<file path="config.mk">
export PLATFORM = asap7
export DESIGN_NAME = dma_channel_sequencer
export DESIGN_NICKNAME = d
export VERILOG_FILES = /design/src/rtl/dma_channel_sequencer.sv
export SDC_FILE = /design/constraint.sdc
export NUM_CORES = 1
export LEC_CHECK = 0
export ABC_AREA = 1
export BUFFER_PORTS_ARGS = -buffer_cell BUFx2_ASAP7_75t_R
export CAP_MARGIN = 20
export CORE_ASPECT_RATIO = 1.1
export CORE_MARGIN = 0.5
export CORE_UTILIZATION = 50
export CORNER = BC
export DETAILED_ROUTE_END_ITERATION = 7
export PLACE_DENSITY = 0.7
export RECOVER_POWER = 25
export SYNTH_ARGS = -nofsm -noshare
export SYNTH_HDL_FRONTEND = slang
export SYNTH_SLANG_ARGS = --single-unit
</file>
<file path="constraint.sdc">
# times in ps, capacitances in fF
create_clock -name clk -period 290 [get_ports clk]
set_input_delay 58 -clock clk [delete_from_list [all_inputs] [get_ports clk]]
set_output_delay 58 -clock clk [all_outputs]
set_load 1 [all_outputs]
</file>
<file path="src/rtl/dma_channel_sequencer.sv">
// Multi-channel DMA transfer sequencer: DREQ arbitration, HRQ/HLDA handshake,
// SI..S4 transfer sequencing, bus strobes and per-channel address/count state.
module dma_channel_sequencer #(
  parameter int unsigned NCH    = 4,
  parameter int unsigned ADDR_W = 16,
  parameter int unsigned CNT_W  = 16,
  parameter bit          ROTATE = 1'b0
) (
  input  logic                    clk,
  input  logic                    reset,
  input  logic                    cs,
  input  logic                    ld_en,
  input  logic [$clog2(NCH)-1:0]  ld_ch,
  input  logic [ADDR_W-1:0]       ld_addr,
  input  logic [CNT_W-1:0]        ld_cnt,
  input  logic                    ld_wr,
  input  logic                    ld_blk,
  input  logic [NCH-1:0]          dreq,
  input  logic                    HLDA,
  input  logic                    ready,
  output logic                    HRQ,
  output logic                    AEN,
  output logic                    ADSTB,
  output logic [NCH-1:0]          dack,
  output logic                    memread,
  output logic                    memwrite,
  output logic                    ior,
  output logic                    iow,
  output logic [ADDR_W-1:0]       addr,
  output logic                    tc,
  output logic [NCH-1:0]          mask
);

  localparam int unsigned CH_W = $clog2(NCH);

  typedef enum logic [2:0] {SI, S0, S1, S2, S3, S4} state_e;

  state_e            state_q, state_d;
  logic [CH_W-1:0]   ch_q, ch_d;
  logic [CH_W-1:0]   last_q, last_d;
  logic [NCH-1:0]    mask_q, mask_d;
  logic [ADDR_W-1:0] ch_addr_q [NCH];
  logic [ADDR_W-1:0] ch_addr_d [NCH];
  logic [CNT_W-1:0]  ch_cnt_q  [NCH];
  logic [CNT_W-1:0]  ch_cnt_d  [NCH];
  logic [NCH-1:0]    ch_wr_q, ch_wr_d;
  logic [NCH-1:0]    ch_blk_q, ch_blk_d;

  logic              hrq_q, hrq_d, aen_q, aen_d, adstb_q, adstb_d;
  logic              memread_q, memread_d, memwrite_q, memwrite_d;
  logic              ior_q, ior_d, iow_q, iow_d, tc_q, tc_d;
  logic [NCH-1:0]    dack_q, dack_d;

  logic [NCH-1:0]    eligible;
  logic              grant_vld;
  logic [CH_W-1:0]   grant_ch;
  logic [CH_W-1:0]   idx_v;
  int unsigned       start_v;
  logic              abort;
  logic              ld_ok;
  logic              rd_on, wr_on;

  assign eligible = dreq & ~mask_q;
  assign abort    = (state_q inside {S1, S2, S3, S4}) && !HLDA;
  assign ld_ok    = !cs && ld_en && (32'(ld_ch) < NCH) &&
                    !((state_q != SI) && (ld_ch == ch_q));

  // Priority search: from ch0 (fixed) or from the channel after the last served one (rotate)
  always_comb begin
    grant_vld = 1'b0;
    grant_ch  = '0;
    idx_v     = '0;
    start_v   = ROTATE ? ((32'(last_q) + 1) % NCH) : 0;
    for (int unsigned i = 0; i < NCH; i++) begin
      idx_v = CH_W'((start_v + i) % NCH);
      if (!grant_vld && eligible[idx_v]) begin
        grant_vld = 1'b1;
        grant_ch  = idx_v;
      end
    end
  end

  // Next-state, channel bookkeeping and register-file loads
  always_comb begin
    state_d   = state_q;
    ch_d      = ch_q;
    last_d    = last_q;
    mask_d    = mask_q;
    ch_addr_d = ch_addr_q;
    ch_cnt_d  = ch_cnt_q;
    ch_wr_d   = ch_wr_q;
    ch_blk_d  = ch_blk_q;
    if (abort) begin
      state_d = SI;
    end else begin
      case (state_q)
        SI: if (grant_vld) begin
          state_d = S0;
          ch_d    = grant_ch;
          last_d  = grant_ch;
        end
        S0: if (HLDA) state_d = S1;
        S1: state_d = S2;
        S2: state_d = S3;
        S3: if (ready) state_d = S4;
        S4: begin
          ch_addr_d[ch_q] = ch_addr_q[ch_q] + ADDR_W'(1);
          ch_cnt_d[ch_q]  = ch_cnt_q[ch_q] - CNT_W'(1);
          if (ch_cnt_q[ch_q] == '0) begin
            mask_d[ch_q] = 1'b1;
            state_d      = SI;
          end else if (ch_blk_q[ch_q]) begin
            state_d = S1;
          end else begin
            state_d = SI;
          end
        end
        default: state_d = SI;
      endcase
    end
    // Active-channel loads are blocked outside SI, which also makes TC win over a same-cycle load
    if (ld_ok) begin
      ch_addr_d[ld_ch] = ld_addr;
      ch_cnt_d[ld_ch]  = ld_cnt;
      ch_wr_d[ld_ch]   = ld_wr;
      ch_blk_d[ld_ch]  = ld_blk;
      mask_d[ld_ch]    = 1'b0;
    end
  end

  // Bus outputs decoded from the next state so they come straight from flops
  always_comb begin
    hrq_d      = (state_d != SI);
    aen_d      = (state_d inside {S1, S2, S3, S4});
    adstb_d    = (state_d == S1);
    dack_d     = '0;
    if (state_d inside {S2, S3, S4}) dack_d[ch_d] = 1'b1;
    rd_on      = (state_d inside {S2, S3});
    wr_on      = (state_d == S3);
    ior_d      = rd_on &&  ch_wr_q[ch_d];
    memread_d  = rd_on && !ch_wr_q[ch_d];
    memwrite_d = wr_on &&  ch_wr_q[ch_d];
    iow_d      = wr_on && !ch_wr_q[ch_d];
    tc_d       = (state_d == S4) && (ch_cnt_q[ch_d] == '0);
  end

  // State, channel and output registers
  always_ff @(posedge clk or negedge reset) begin
    if (!reset) begin
      state_q    <= SI;
      ch_q       <= '0;
      last_q     <= CH_W'(NCH - 1);
      mask_q     <= '1;
      ch_wr_q    <= '0;
      ch_blk_q   <= '0;
      for (int unsigned i = 0; i < NCH; i++) begin
        ch_addr_q[i] <= '0;
        ch_cnt_q[i]  <= '0;
      end
      hrq_q      <= 1'b0;
      aen_q      <= 1'b0;
      adstb_q    <= 1'b0;
      dack_q     <= '0;
      memread_q  <= 1'b0;
      memwrite_q <= 1'b0;
      ior_q      <= 1'b0;
      iow_q      <= 1'b0;
      tc_q       <= 1'b0;
    end else begin
      state_q    <= state_d;
      ch_q       <= ch_d;
      last_q     <= last_d;
      mask_q     <= mask_d;
      ch_wr_q    <= ch_wr_d;
      ch_blk_q   <= ch_blk_d;
      ch_addr_q  <= ch_addr_d;
      ch_cnt_q   <= ch_cnt_d;
      hrq_q      <= hrq_d;
      aen_q      <= aen_d;
      adstb_q    <= adstb_d;
      dack_q     <= dack_d;
      memread_q  <= memread_d;
      memwrite_q <= memwrite_d;
      ior_q      <= ior_d;
      iow_q      <= iow_d;
      tc_q       <= tc_d;
    end
  end

  assign HRQ      = hrq_q;
  assign AEN      = aen_q;
  assign ADSTB    = adstb_q;
  assign dack     = dack_q;
  assign memread  = memread_q;
  assign memwrite = memwrite_q;
  assign ior      = ior_q;
  assign iow      = iow_q;
  assign tc       = tc_q;
  assign mask     = mask_q;
  assign addr     = (state_q inside {S1, S2, S3, S4}) ? ch_addr_q[ch_q] : '0;

endmodule
</file>
<file path="asap7_excerpts/config.mk">
# Some lines of asap7/config.mk
# A value set with ?= is a default, which the design's own settings replace.
export DONT_USE_CELLS          = *x1p*_ASAP7* *xp*_ASAP7*
export DONT_USE_CELLS          += SDF* ICG*
export PLACE_DENSITY ?= 0.60
export MIN_ROUTING_LAYER       ?= M2
export MIN_CLK_ROUTING_LAYER   ?= M4
export MAX_ROUTING_LAYER       ?= M7
</file>
<file path="asap7_excerpts/tech.lef">
# Some lines of asap7/lef/asap7_tech_1x_201209.lef
LAYER M1
  TYPE ROUTING ;
  DIRECTION VERTICAL ;
  PITCH 0.036 ;
  WIDTH 0.018 ;
END M1
LAYER M2
  TYPE ROUTING ;
  DIRECTION HORIZONTAL ;
  WIDTH 0.018 ;
  PITCH 0.045 0.036 ;
END M2
LAYER M3
  TYPE ROUTING ;
  DIRECTION VERTICAL ;
  PITCH 0.036 ;
  WIDTH 0.018 ;
END M3
LAYER M4
  TYPE ROUTING ;
  DIRECTION HORIZONTAL ;
  PITCH 0.048 ;
  WIDTH 0.024 ;
END M4
LAYER M5
  TYPE ROUTING ;
  DIRECTION VERTICAL ;
  PITCH 0.048 ;
  WIDTH 0.024 ;
END M5
LAYER M6
  TYPE ROUTING ;
  DIRECTION HORIZONTAL ;
  PITCH 0.064 ;
  WIDTH 0.032 ;
END M6
LAYER M7
  TYPE ROUTING ;
  DIRECTION VERTICAL ;
  PITCH 0.064 ;
  WIDTH 0.032 ;
  TYPE ROUTING ;
  DIRECTION VERTICAL ;
END M7
# Some lines of asap7/lef/asap7sc7p5t_28_R_1x_220121a.lef
SITE asap7sc7p5t
  CLASS CORE ;
  SIZE 0.054 BY 0.270 ;
END asap7sc7p5t
</file>
<file path="asap7_excerpts/setRC.tcl">
# Some lines of asap7/setRC.tcl
# Resistance in kohm and capacitance in fF, per um of wire. Final timing uses extracted values instead.
set_layer_rc -layer M2 -resistance 4.62311E-02 -capacitance 1.84542E-01
set_layer_rc -layer M3 -resistance 3.63251E-02 -capacitance 1.53955E-01
set_layer_rc -layer M4 -resistance 2.03083E-02 -capacitance 1.89434E-01
set_layer_rc -layer M5 -resistance 1.93005E-02 -capacitance 1.71593E-01
set_layer_rc -layer M6 -resistance 1.18619E-02 -capacitance 1.76146E-01
set_layer_rc -layer M7 -resistance 1.25311E-02 -capacitance 1.47030E-01
set_wire_rc -signal -resistance 3.23151E-02 -capacitance 1.73323E-01
set_wire_rc -clock -resistance 5.13971E-02 -capacitance 1.44549E-01
</file>
<file path="asap7_excerpts/cells.lib">
/* Parts of the Liberty data used for synthesis and timing (excerpt, values as in the source). It
   holds, for a selection of cell families, the type with the most instances after synthesis of run
   1. Some cells of the worst setup path after layout of run 1 are included. Delay tables are given
   for some arcs of that path. Further tables are examples, with their first few index points only.
   All files have the units and conditions of the first. Everything else is left out. */
/* asap7/lib/NLDM/asap7sc7p5t_INVBUF_RVT_FF_nldm_220122.lib.gz */
library (asap7sc7p5t_INVBUF_RVT_FF_nldm_211120) {
  delay_model : table_lookup;
  capacitive_load_unit (1,ff);
  leakage_power_unit : "1pW";
  time_unit : "1ps";
  voltage_unit : "1V";
  input_threshold_pct_fall : 50;
  input_threshold_pct_rise : 50;
  nom_temperature : 0;
  nom_voltage : 0.77;
  output_threshold_pct_fall : 50;
  output_threshold_pct_rise : 50;
  slew_lower_threshold_pct_fall : 10;
  slew_lower_threshold_pct_rise : 10;
  slew_upper_threshold_pct_fall : 90;
  slew_upper_threshold_pct_rise : 90;
  operating_conditions (PVT_0P77V_0C) {
    process : 1;
    temperature : 0;
    voltage : 0.77;
  }
  lu_table_template (delay_template_7x7_x1) {
    variable_1 : input_net_transition;
    variable_2 : total_output_net_capacitance;
  }
  cell (BUFx12f_ASAP7_75t_R) {
    area : 0.26244;
    pin (Y) {
      direction : output;
      function : "A";
      timing () {
        related_pin : "A";
        timing_sense : positive_unate;
        timing_type : combinational;
        cell_fall (delay_template_7x7_x1) {
          index_1 ("5, 10, 20, 40, 80, 160, 320");
          index_2 ("5.76, 11.52, 23.04, 46.08, 92.16, 184.32, 368.64");
          values ( \
            "12.252, 13.9989, 16.9135, 22.1278, 31.9075, 51.2091, 89.6831", \
            "13.8548, 15.603, 18.5397, 23.7199, 33.5404, 52.8436, 91.3182", \
            "16.8647, 18.6264, 21.5805, 26.7748, 36.5894, 55.8234, 94.3049", \
            "21.2243, 23.0763, 26.1282, 31.413, 41.3017, 60.529, 99.0054", \
            "27.3667, 29.3252, 32.5475, 37.9913, 47.9343, 67.343, 105.668", \
            "35.987, 38.1467, 41.6004, 47.2449, 57.2506, 76.5994, 115.15", \
            "48.4865, 50.9096, 54.6943, 60.816, 71.0482, 90.4158, 128.824" \
          );
        }
      }
    }
    pin (A) {
      direction : input;
      capacitance : 2.60175;
      rise_capacitance : 2.60175;
      fall_capacitance : 2.59691;
    }
  }
  cell (INVx1_ASAP7_75t_R) {
    area : 0.04374;
    leakage_power () {
      value : 32.6162;
    }
    pin (Y) {
      direction : output;
      function : "!A";
    }
    pin (A) {
      direction : input;
      capacitance : 0.683716;
      rise_capacitance : 0.683678;
      fall_capacitance : 0.683716;
    }
  }
}
/* asap7/lib/NLDM/asap7sc7p5t_SIMPLE_RVT_FF_nldm_211120.lib.gz */
library (asap7sc7p5t_SIMPLE_RVT_FF_nldm_250407) {
  lu_table_template (delay_template_7x7) {
    variable_1 : input_net_transition;
    variable_2 : total_output_net_capacitance;
  }
  power_lut_template (power_template_7x7) {
    variable_1 : input_transition_time;
    variable_2 : total_output_net_capacitance;
  }
  cell (NAND2x1_ASAP7_75t_R) {
    area : 0.08748;
    cell_leakage_power : 73.0228;
    leakage_power () {
      value : 73.0228;
    }
    pin (Y) {
      direction : output;
      function : "(!A) + (!B)";
    }
    pin (A) {
      direction : input;
      capacitance : 1.07898;
      rise_capacitance : 1.07898;
      fall_capacitance : 1.04531;
    }
    pin (B) {
      direction : input;
      capacitance : 1.08055;
      rise_capacitance : 1.07894;
      fall_capacitance : 1.08055;
    }
  }
  cell (NOR2x1_ASAP7_75t_R) {
    area : 0.08748;
    cell_leakage_power : 45.8729;
    leakage_power () {
      value : 45.8729;
    }
    pin (Y) {
      direction : output;
      function : "(!A * !B)";
      timing () {
        related_pin : "B";
        timing_sense : negative_unate;
        timing_type : combinational;
        cell_rise (delay_template_7x7) {
          index_1 ("5, 10, 20, 40, 80, 160, 320");
          index_2 ("0.72, 1.44, 2.88, 5.76, 11.52, 23.04, 46.08");
          values ( \
            "5.97304, 7.93538, 11.7201, 19.1487, 33.8854, 63.3077, 122.093", \
            "7.35075, 9.4301, 13.2457, 20.7021, 35.4657, 64.9064, 123.721", \
            "9.11875, 11.9025, 16.3684, 23.8618, 38.6546, 68.128, 126.977", \
            "11.4874, 15.1058, 20.9371, 30.0901, 45.1159, 74.5354, 133.43", \
            "14.5919, 19.3293, 27.0275, 39.0425, 57.5385, 87.6138, 146.398", \
            "18.7822, 24.9336, 34.8863, 50.7146, 75.1764, 112.421, 172.605", \
            "24.3169, 32.3296, 45.2711, 65.9873, 98.0907, 147.468, 222.148" \
          );
        }
      }
      internal_power () {
        related_pin : "B";
        rise_power (power_template_7x7) {
          index_1 ("5, 10");
          index_2 ("0.72, 1.44");
          values ( \
            "0.582777, 0.596245", \
            "0.567803, 0.578972" \
          );
        }
      }
    }
    pin (A) {
      direction : input;
      capacitance : 1.08944;
      rise_capacitance : 1.05275;
      fall_capacitance : 1.08944;
    }
    pin (B) {
      direction : input;
      capacitance : 1.10419;
      rise_capacitance : 1.10419;
      fall_capacitance : 1.10223;
    }
  }
}
/* asap7/lib/NLDM/asap7sc7p5t_SEQ_RVT_FF_nldm_220123.lib */
library (asap7sc7p5t_SEQ_RVT_FF_nldm_220123) {
  power_lut_template (passive_power_template_7x1) {
    variable_1 : input_transition_time;
  }
  cell (DFFASRHQNx1_ASAP7_75t_R) {
    area : 0.37908;
    leakage_power () {
      value : 190.671;
    }
    pin (QN) {
      direction : output;
      function : "IQN";
    }
    pin (CLK) {
      direction : input;
      capacitance : 0.503152;
      rise_capacitance : 0.503152;
      fall_capacitance : 0.502958;
      internal_power () {
        when : "(!D * !RESETN * !SETN * !QN)";
        rise_power (passive_power_template_7x1) {
          index_1 ("5, 10");
          values ( \
            "0.3345, 0.32966" \
          );
        }
      }
    }
    pin (D) {
      direction : input;
      capacitance : 0.623429;
      rise_capacitance : 0.623429;
      fall_capacitance : 0.620511;
    }
    pin (RESETN) {
      direction : input;
      capacitance : 0.802909;
      rise_capacitance : 0.802909;
      fall_capacitance : 0.800303;
    }
    pin (SETN) {
      direction : input;
      capacitance : 1.16446;
      rise_capacitance : 1.16211;
      fall_capacitance : 1.16446;
    }
    ff (IQN,IQNN) {
      clear : "!SETN";
      clocked_on : "CLK";
      next_state : "!D";
      preset : "!RESETN";
    }
  }
}
</file>
Use of the excerpt's cells after synthesis of run 1:

Cells by type
* NOR2x1: number 162, area of all instances 14.172 µm²
* DFFASRHQNx1: number 157, area of all instances 59.516 µm²
* INVx1: number 141, area of all instances 6.167 µm²
* NAND2x1: number 140, area of all instances 12.247 µm²
* BUFx12f: number 5, area of all instances 1.312 µm²
* other types (35): number 564, area of all instances 64.881 µm²
* total: number 1169, area of all instances 158.295 µm²

Cell delays on the worst setup path of the routed design of run 1:

Loads are pin plus wire capacitance. Wire resistance can move a delay away from a plain table lookup.

* kind: register to output
* launch clock arrival: 63.9 ps

Arc by arc
* DFFASRHQNx1: arc CLK -> QN, edge in and out rise -> fall, wire delay to the input 0.0 ps, input transition 13.3 ps, fanout 3, load 2.88 fF, arc delay 49.1 ps
* BUFx6f: arc A -> Y, edge in and out fall -> fall, wire delay to the input 0.3 ps, input transition 27.2 ps, fanout 5, load 17.21 fF, arc delay 24.1 ps
* BUFx12f: arc A -> Y, edge in and out fall -> fall, wire delay to the input 1.4 ps, input transition 20.3 ps, fanout 5, load 9.56 fF, arc delay 16.8 ps
* NAND2x2: arc A -> Y, edge in and out fall -> rise, wire delay to the input 4.0 ps, input transition 15.8 ps, fanout 4, load 5.33 fF, arc delay 16.5 ps
* BUFx6f: arc A -> Y, edge in and out rise -> rise, wire delay to the input 0.3 ps, input transition 23.4 ps, fanout 2, load 3.19 fF, arc delay 15.9 ps
* OAI22x1: arc B2 -> Y, edge in and out rise -> fall, wire delay to the input 0.6 ps, input transition 7.4 ps, fanout 2, load 2.38 fF, arc delay 10.9 ps
* NOR2x1: arc B -> Y, edge in and out fall -> rise, wire delay to the input 0.4 ps, input transition 18.9 ps, fanout 2, load 1.99 fF, arc delay 13.2 ps
* NOR2x1: arc B -> Y, edge in and out rise -> fall, wire delay to the input 0.2 ps, input transition 17.7 ps, fanout 1, load 0.88 fF, arc delay 8.9 ps
* BUFx3: arc A -> Y, edge in and out fall -> fall, wire delay to the input 0.1 ps, input transition 11.9 ps, fanout 1, load 1.07 fF, arc delay 13.9 ps

* data arrival time: 240.7 ps
* required time: 232.0 ps
* path slack: -8.7 ps

==> results of run 1 <==
final cells by class:
cell class | count | area share, %
clock buffer | 18 | 1.90
clock inverter | 14 | 1.43
inverter | 152 | 3.72
multi-input combinational | 806 | 46.2
sequential | 157 | 31.4
tap | 136 | 2.09
tie | 157 | 3.62
timing repair buffer | 188 | 9.57
timing repair inverter | 1 | 0.0462
power by group:
group          internal, mW  switching (mW)
combinational          1.59            2.26
clock                 0.388           0.381
sequential             1.34           0.365
total                  3.32            3.00
Yosys cell counts, drive strengths merged, types with 3 or more instances:
cell type,n,share of area (%)
AOI22,27,2.5
NAND3,8,0.98
NOR3,3,0.30
OA22,11,1.0
AND2,33,1.9
AND4,14,0.90
AO21,90,5.0
AO221,21,1.9
NAND2,165,10
AND5,4,0.29
AOI21,40,2.9
NOR2,174,10
OA21,12,0.77
DFFASRHQN,157,38
AO32,7,0.52
BUF,53,3.5
OAI21,138,10
OAI22,26,2.4
AND3,11,0.61
INV,152,4.4
XOR2,16,1.6
flip-flops by register name, indices dropped and copies added (netlist names):
signal,count
ch_cnt_q,64
AEN,1
ch_q,2
ADSTB,1
ior,1
HRQ,1
ch_addr_q,64
ch_blk_q,4
memread,1
dack,4
ch_wr_q,4
iow,1
mask,4
memwrite,1
tc,1
state_q,3
logic make-up after synthesis:
family / count (synthesis)
and+or+nand+nor: 412
AOI/OAI and AO/OA: 376
buffers and inverters: 205
DFF: 157
xor gates and xnor gates: 18
other: 1
what timing repair did:
item,4_1_cts,5_1_grt
cloned,4,0
setup buffers,35,20
gates resized for setup,36,30
pin swaps,28,45
setup endpoints to repair,17,54
final timing paths:
path                         startpoint             to
max                             ch_q[0]        addr[6]
min                               ld_wr     ch_wr_q[1]
max reg2reg                     ch_q[0]  ch_addr_q[43]
min reg2reg                ch_addr_q[1]   ch_addr_q[1]
max in group asynchronous         reset  ch_addr_q[25]
min in group asynchronous         reset  ch_addr_q[11]
critical path, stage by stage (launching register included):
cell and delay [ps]:
DFFASRHQNx1 49, BUFx6f 24, BUFx12f 17, NAND2x2 17
BUFx6f 16, OAI22x1 11, NOR2x1 13, NOR2x1 9
BUFx3 14
metal layers:
layer  global-route usage (%)  vias to the layer above  share of wire (%)
M6                          0                        0                  0
M3                       29.6                     1003                 51
M2                       35.3                     6979                 36
M5                       2.45                        0                1.9
M4                       2.58                      102                 12
M7                          0                        -                  0
M1                          -                     4333                  -
per-stage QoR:
step	setup WS, ps	area, um^2	util, %	power [mW]	cells
detailed placement	0.996	175	56.4	5.06	1539
global route	-15.3	189	61.1	6.49	1629
finish	-8.69	189	61.1	6.32	1629
floorplan	32.6	165	-	4.60	1325
global placement	2.58	175	56.4	5.03	1539
CTS	-6.44	186	60.1	6.13	1609
==> results.json, run 1 <==
{
  "path_clk_slew_ps": 15,
  "hpwlAfterDp_mm": 2.93,
  "first_iter_violations": 330,
  "nNetsFinal": 1526,
  "fill_cells": 1660,
  "wl_per_cell_um": 2.52,
  "drv_cap": 0,
  "synth-xor-area-share_pct": 1.85,
  "antenna_left": 0,
  "synth_adder_area_share_pct": 0,
  "clock-sinks": 157,
  "synthArstFlopShare_pct": 100,
  "clock_latency_ps": 67,
  "detailroute.via_count": 12400,
  "violations": "setup timing",
  "core-area_um2": 310,
  "grt_pass1_wl_mm": 6.16,
  "setup.reg_to_reg.worst_slack_ps": 4,
  "fin_crit_ps": 299,
  "fin_skew_ps": 6.12,
  "grt_pass1_vias": 10800,
  "holdPathStages": 2,
  "cp_max_fo": 5,
  "hold_buffers": 0,
  "leakage_nw": 96.3,
  "power.density_mw_per_mm2": 33400,
  "start_util_pct": 51.0,
  "hold_viol_final": 0,
  "yosys_warnings": 1,
  "ff_latch_area_um2": 59.5,
  "path_class": "reg -> out",
  "holdWs_ps": 6.25,
  "synth_cells": 1169,
  "die_w_um": 18.0,
  "synth_compound_area_share_pct": 27.6,
  "start_kind": "flip-flop",
  "setup_viol": 14,
  "grtUsageTotal_pct": 14.3,
  "wl_m3_mm": 2.08,
  "cts_buffer_depth": 2,
  "hp-class": "in -> reg",
  "ys_seq_elements": 157,
  "num_rows": 68,
  "gp_congestion": 0.600,
  "finalCritPeriodShare_pct": 103,
  "die_h_um": 19.7,
  "status": "complete, but fails checks",
  "drc_errors": 0,
  "syn_area_um2": 158,
  "wirelength_m2_mm": 1.47,
  "rsz0062_at_grt": "true",
  "drt-pass1-iter-count": 4,
  "synth_comb_area_leader": "compound AO/OA/AOI/OAI gates",
  "ios": 78,
  "area_growth_pct": 19.7,
  "cts_root_buffer": "BUFx4",
  "grt_overflow_total": 0,
  "worst_setup_path_end_kind": "output port",
  "htreeDepth": 4,
  "numCtsBuffers": 17,
  "antenna_cells": 0,
  "tritoncts": "done",
  "grt_max_degree": 42,
  "maxSlewHeadroom_pct": 40.8,
  "layout_common_cells": "157 x DFFASRHQNx1, 157 x TIEHIx1, 149 x NOR2x1, 138 x OAI21x1, 135 x INVx1",
  "tightest_slew_ps": 190,
  "postLayoutSetupSlackWorst_ps": -8.69,
  "arrival_ps": 241,
  "final_max_slew_viol_count": 0,
  "fin_setup_tns_ps": -48.4,
  "reg2regPathDepth": 12,
  "ys_seq_area_share_pct": 37.6,
  "avgSynthCellArea_um2": 0.135,
  "clock.fmax_ghz": 3.35,
  "vdd_drop_max_mv": 10.1,
  "yosysUniqueCellTypes": 40,
  "layout-drive-gt1-share_pct": 24.7,
  "wl_m4_um": 484,
  "vias_per_cell": 7.62,
  "synthSimpleGateAreaFrac_pct": 25.1,
  "required_ps": 232,
  "numPortBuffers": 77,
  "multi_input_area_um2": 87.5,
  "synth_flop_cell": "DFFASRHQNx1",
  "die_area_um2": 353,
  "drt_wl_total_mm": 4.11
}
Note: power is estimated with default switching activity, not from simulation.
==> inputs of run 2 (changes only) <==
==> constraint.sdc (replaced) <==
# times in ps, capacitances in fF
create_clock -name clk -period 350 [get_ports clk]
set_input_delay 70 -clock clk [delete_from_list [all_inputs] [get_ports clk]]
set_output_delay 70 -clock clk [all_outputs]
set_load 1 [all_outputs]
==> run 2 against run 1 <==
  * The run now ends clean
  * Critical path depth shrank 1
  * Clock-buffer cell count grew 3
  * Total power shrank 24%
  * Routed wire length shrank 3.9%
  * Critical path type unchanged
  * Highest routed layer unchanged
==> results.json, run 2 (synthesis gave the netlist of run 1 again) <==
{
  "fin_setup_tns_ps": 0,
  "grt_pass1_wl_mm": 5.97,
  "hold_viol_final": 0,
  "crit_path_cell_trace": "INVx3 -> BUFx3 -> NAND2x2 -> OAI22x1 -> NOR2x2 -> NOR2x1 -> BUFx2",
  "leakage_nw": 86.8,
  "fin_crit_ps": 334,
  "final_max_slew_viol_count": 0,
  "layout_common_cells": "161 x NOR2x1, 157 x DFFASRHQNx1, 157 x TIEHIx1, 141 x INVx1, 139 x NAND2x1",
  "wl_per_cell_um": 2.53,
  "p_total_mw": 4.83,
  "num_rows": 68,
  "vias_per_cell": 7.53,
  "rsz0062_at_grt": "false",
  "gp_congestion": 0.607,
  "status": "finished clean",
  "path_delay_family": "buffers and inverters",
  "grt_overflow_total": 0,
  "finalCritPeriodShare_pct": 95.5,
  "required_ps": 280,
  "die_area_um2": 353,
  "first_iter_violations": 253,
  "path_class": "reg -> out",
  "drv_cap": 0,
  "path_buf_inv": 3,
  "cts_root_buffer": "BUFx4",
  "grt_max_degree": 37,
  "setup_viol": 0,
  "antenna_left": 0,
  "antenna_cells": 0,
  "cts_buffer_depth": 2,
  "vdd_drop_max_mv": 7.47,
  "crit_path_start": "ch_q[1]",
  "critical_path.reg2reg.startpoint": "ch_q[0]",
  "worst_setup_path_end_kind": "output port",
  "tightest_slew_ps": 153,
  "nNetsFinal": 1458,
  "ios": 78,
  "drt-pass1-iter-count": 4,
  "clock_latency_ps": 66,
  "cp_max_fo": 10,
  "maxSlewHeadroom_pct": 52.2,
  "numCtsBuffers": 17,
  "hold_start": "ld_wr",
  "start_kind": "flip-flop",
  "top_usage_layer": "M2",
  "area_growth_pct": 13.1,
  "tritoncts": "done",
  "cp_slowest_cell": "DFFASRHQNx1",
  "m2_usage_pct": 34.6,
  "clock-sinks": 157,
  "hp-class": "in -> reg",
  "fin_skew_ps": 5.86,
  "drc_errors": 0,
  "clock.fmax_ghz": 2.99,
  "drt_wl_total_mm": 3.95,
  "path_clk_slew_ps": 12,
  "reg_top3": "ch_addr_q (64), ch_cnt_q (64)",
  "grt_pass1_vias": 10400,
  "core-area_um2": 310,
  "grtUsageTotal_pct": 13.9,
  "hold_buffers": 0,
  "detailroute.via_count": 11700,
  "grtUsagem3_pct": 28.6,
  "start_util_pct": 51.0,
  "hpwlAfterDp_mm": 2.82,
  "arrival_ps": 264,
  "fill_cells": 1688,
  "postLayoutCoreUtil_pct": 57.7,
  "htreeDepth": 4,
  "numPortBuffers": 77,
  "die_h_um": 19.7,
  "mostFrequentLayoutCell": "NOR2x1",
  "m4_usage_pct": 2.43,
  "layout-drive-gt1-share_pct": 19.5,
  "power.density_mw_per_mm2": 27000,
  "die_w_um": 18.0,
  "cp_slowest_stage_delay_ps": 57
}
==> run 2: timing repair <==
action | CTS | global route
resized for setup | 3 | 5
pin swaps | 0 | 3
cloned | 0 | 1
setup buffers | 2 | 3
endpoints found under the setup margin | 5 | 5
==> run 2: final cells by class <==
type	count	area (um^2)	share of cell area, %
Multi-Input combinational cell	806	86.4	48.3
Sequential cell	157	59.5	33.2
Timing Repair Buffer	121	10.2	5.68
Inverter	152	6.91	3.86
Tie cell	157	6.87	3.84
Clock buffer	21	4.18	2.34
Tap cell	136	3.97	2.22
Clock inverter	11	0.991	0.554
==> run 2: per-stage QoR <==
stage | cell area (um^2) | worst slack, ps | hold slack (ps) | std cells
floorplan | 165 | 92.6 | 38.1 | 1325
global placement | 173 | 33.1 | 39.6 | 1523
detailed placement | 173 | 31.4 | 39.6 | 1523
CTS | 179 | 4.82 | 11.1 | 1557
global route | 179 | 6.92 | 15.9 | 1561
finish | 179 | 15.7 | 19.1 | 1561
==> run 2: path summary, 6_finish.rpt <==
path / endpoint / cells past startpoint / slack (ps)
worst max register to register: ch_addr_q[28] / 10 / 44
worst max-delay path: addr[11] / 7 / 16
min in group asynchronous: ch_addr_q[11] / 1 / 19
worst min-delay path: ch_wr_q[1] / 2 / 19
max in group asynchronous: memread / 2 / 217
worst min register to register: ch_addr_q[50] / 1 / 40
==> run 2: power by group <==
| part | total [mW] | internal, mW | switching, mW |
|---|---|---|---|
| registers | 1.40 | 1.11 | 0.294 |
| logic | 2.78 | 1.03 | 1.74 |
| clock network | 0.647 | 0.354 | 0.293 |
==> run 2: layer usage <==
metal / part of all wire [%] / vias to the layer above / wire [um]
M1: - / 4196 / -
M2: 36 / 6615 / 1420
M3: 50 / 859 / 1990
M4: 12 / 78 / 472
M5: 1.6 / 0 / 65
M6: 0 / 0 / 0
M7: 0 / - / 0
==> run 2: worst reg2reg max path, delay by kind of cell, from the launching register on <==
kind                      cells  stage delay [ps]
DFF                           1               53
AOI/OAI and AO/OA             3               64
xor gates and xnor gates      1               29
buffers and inverters         3               98
and+or+nand+nor               3               57
==> inputs of run 3 (changes only) <==
--- a/config.mk
+++ b/config.mk
@@ -13,6 +13,7 @@
 export CORE_UTILIZATION = 50
 export CORNER = BC
 export DETAILED_ROUTE_END_ITERATION = 7
+export MAX_ROUTING_LAYER = M5
 export PLACE_DENSITY = 0.7
 export RECOVER_POWER = 25
 export SYNTH_ARGS = -nofsm -noshare
==> run 3 against run 2 <==
  * Combinational power barely moved
  * Hold slack improved by 0.42 ps
  * Via count fell by 0.26%
  * Clock skew fell by 0.40 ps
  * Global-route usage rose by 3.9 points
  * Design area fell by 0.30%
  * Non-clock buffer count did not move
  * Critical path depth fell by 1
  * Total power fell by 0.59%
  * Largest power group unchanged
==> results.json, run 3 (synthesis gave the netlist of run 1 again) <==
{
  "hpwlAfterDp_mm": 2.83,
  "start_kind": "flip-flop",
  "die_w_um": 18.0,
  "holdWs_ps": 19.6,
  "numCtsBuffers": 17,
  "core-area_um2": 310,
  "antenna_left": 0,
  "setup.reg_to_reg.worst_slack_ps": 36,
  "tritoncts": "done",
  "grt_pass1_wl_mm": 5.90,
  "area_growth_pct": 12.7,
  "fin_skew_ps": 5.46,
  "fin_crit_ps": 344,
  "tightest_slew_ps": 232,
  "die_h_um": 19.7,
  "crit_path_cell_trace": "BUFx6f -> NOR2x2 -> AOI22x1 -> NAND2x1 -> AND2x2 -> BUFx2",
  "vdd_drop_max_mv": 6.76,
  "status": "finished clean",
  "grtUsageTotal_pct": 17.8,
  "critical_path.reg2reg.startpoint": "ch_q[0]",
  "holdPathStages": 2,
  "drc_errors": 0,
  "cp_max_fo": 37,
  "holdPathEnd": "ch_wr_q[1]",
  "post_cts_resized": 0,
  "grt_pass1_vias": 10300,
  "mostFrequentLayoutCell": "NOR2x1",
  "first_iter_violations": 288,
  "setup_viol": 0,
  "required_ps": 280,
  "rsz0062_at_grt": "false",
  "antenna_cells": 0,
  "worst_setup_path_end_kind": "output port",
  "hold_start": "ld_wr",
  "crit_path_start": "ch_q[0]",
  "cts_buffer_depth": 2,
  "path_clk_slew_ps": 13,
  "fin_setup_tns_ps": 0,
  "gp_congestion": 0.672,
  "drt-pass1-iter-count": 4,
  "grt_overflow_total": 0,
  "leakage_nw": 86.1,
  "final_max_slew_viol_count": 0,
  "cts_root_buffer": "BUFx4",
  "clock-sinks": 157,
  "grt_max_degree": 53,
  "finalCritPeriodShare_pct": 98.3,
  "layout_common_cells": "162 x NOR2x1, 157 x DFFASRHQNx1, 157 x TIEHIx1, 141 x INVx1, 140 x NAND2x1",
  "wl_per_cell_um": 2.51,
  "vias_per_cell": 7.51,
  "arrival_ps": 274,
  "htreeDepth": 4,
  "path_class": "reg -> out",
  "hold_viol_final": 0,
  "postPlaceCellArea_um2": 173,
  "drv_cap": 0,
  "cp_slowest_stage_delay_ps": 46,
  "num_rows": 68,
  "clock_latency_ps": 65,
  "maxSlewHeadroom_pct": 27.5,
  "reg2regPathDepth": 12,
  "start_util_pct": 51.0,
  "postLayoutSetupSlackWorst_ps": 5.88,
  "place_ws_ps": 21.0,
  "drt_wl_total_mm": 3.92,
  "layout-drive-gt1-share_pct": 19.4,
  "clock.fmax_ghz": 2.91,
  "fill_cells": 1741,
  "cp_slowest_cell": "DFFASRHQNx1",
  "numPortBuffers": 77,
  "die_area_um2": 353,
  "nNetsFinal": 1458,
  "ios": 78,
  "hp-class": "in -> reg",
  "reg_top3": "ch_addr_q (64), ch_cnt_q (64)",
  "power.density_mw_per_mm2": 26900,
  "detailroute.via_count": 11700,
  "design_area_um2": 178,
  "r2r_end": "dack[2]"
}
[run 3: what timing repair did]
item                       4_1_cts  5_1_grt
setup endpoints to repair        8        1
hold buffers                     0        0
pin swaps                        1        1
cloned                           0        0
setup buffers                    4        1
[run 3: layout make-up]
cell class              instances  area, um^2  area share (%)
clock buffers                  21        4.02            2.25
clock inverters                11        1.01           0.564
inverters                     152        6.90            3.86
multi-input cells             806        86.3            48.4
flip-flops and latches        157        59.5            33.3
well taps                     136        3.97            2.22
tie cells                     157        6.87            3.85
repair buffers                121        9.90            5.55
[run 3: critical path, delay by kind of cell, from the launching register on]
| family | cells | cell delay, ps |
|---|---|---|
| AOI/OAI and AO/OA | 1 | 21 |
| buffers and inverters | 2 | 40 |
| DFF | 1 | 46 |
| and+or+nand+nor | 3 | 77 |
[run 3: worst max-delay path by stage]
stage	slack, ps	cells after the start	to
after floorplan	93	11	ch_cnt_q[60]
after global placement	24	10	ch_addr_q[59]
after detailed placement	21	10	ch_addr_q[59]
after CTS	10	7	addr[12]
after global routing	1	6	addr[13]
final	6	6	addr[13]
[run 3: through the flow]
step / total power, mW / utilization (%) / instances
after floorplan: 3.81 / - / 1325
after global placement: 4.12 / 55.7 / 1524
after detailed placement: 4.13 / 55.7 / 1524
after CTS: 4.77 / 57.5 / 1560
after global routing: 4.93 / 57.5 / 1561
final: 4.80 / 57.5 / 1561
[run 3: metal layers]
layer	part of all wire [%]	up-vias	track usage [%]	wire length [um]
M1	-	4196	-	-
M2	37	6597	34.3	1440
M3	50	838	28.2	1960
M4	11	86	1.97	449
M5	1.9	0	2.39	73
M6	0	0	-	0
M7	0	-	-	0
[run 3: power by group]
group | switching [mW] | total, mW | leakage (nW) | internal [mW]
Combinational | 1.75 | 2.77 | 63.6 | 1.03
Sequential | 0.287 | 1.40 | 17.9 | 1.11
Clock | 0.290 | 0.629 | 4.55 | 0.338
Total | 2.32 | 4.80 | 86.1 | 2.47
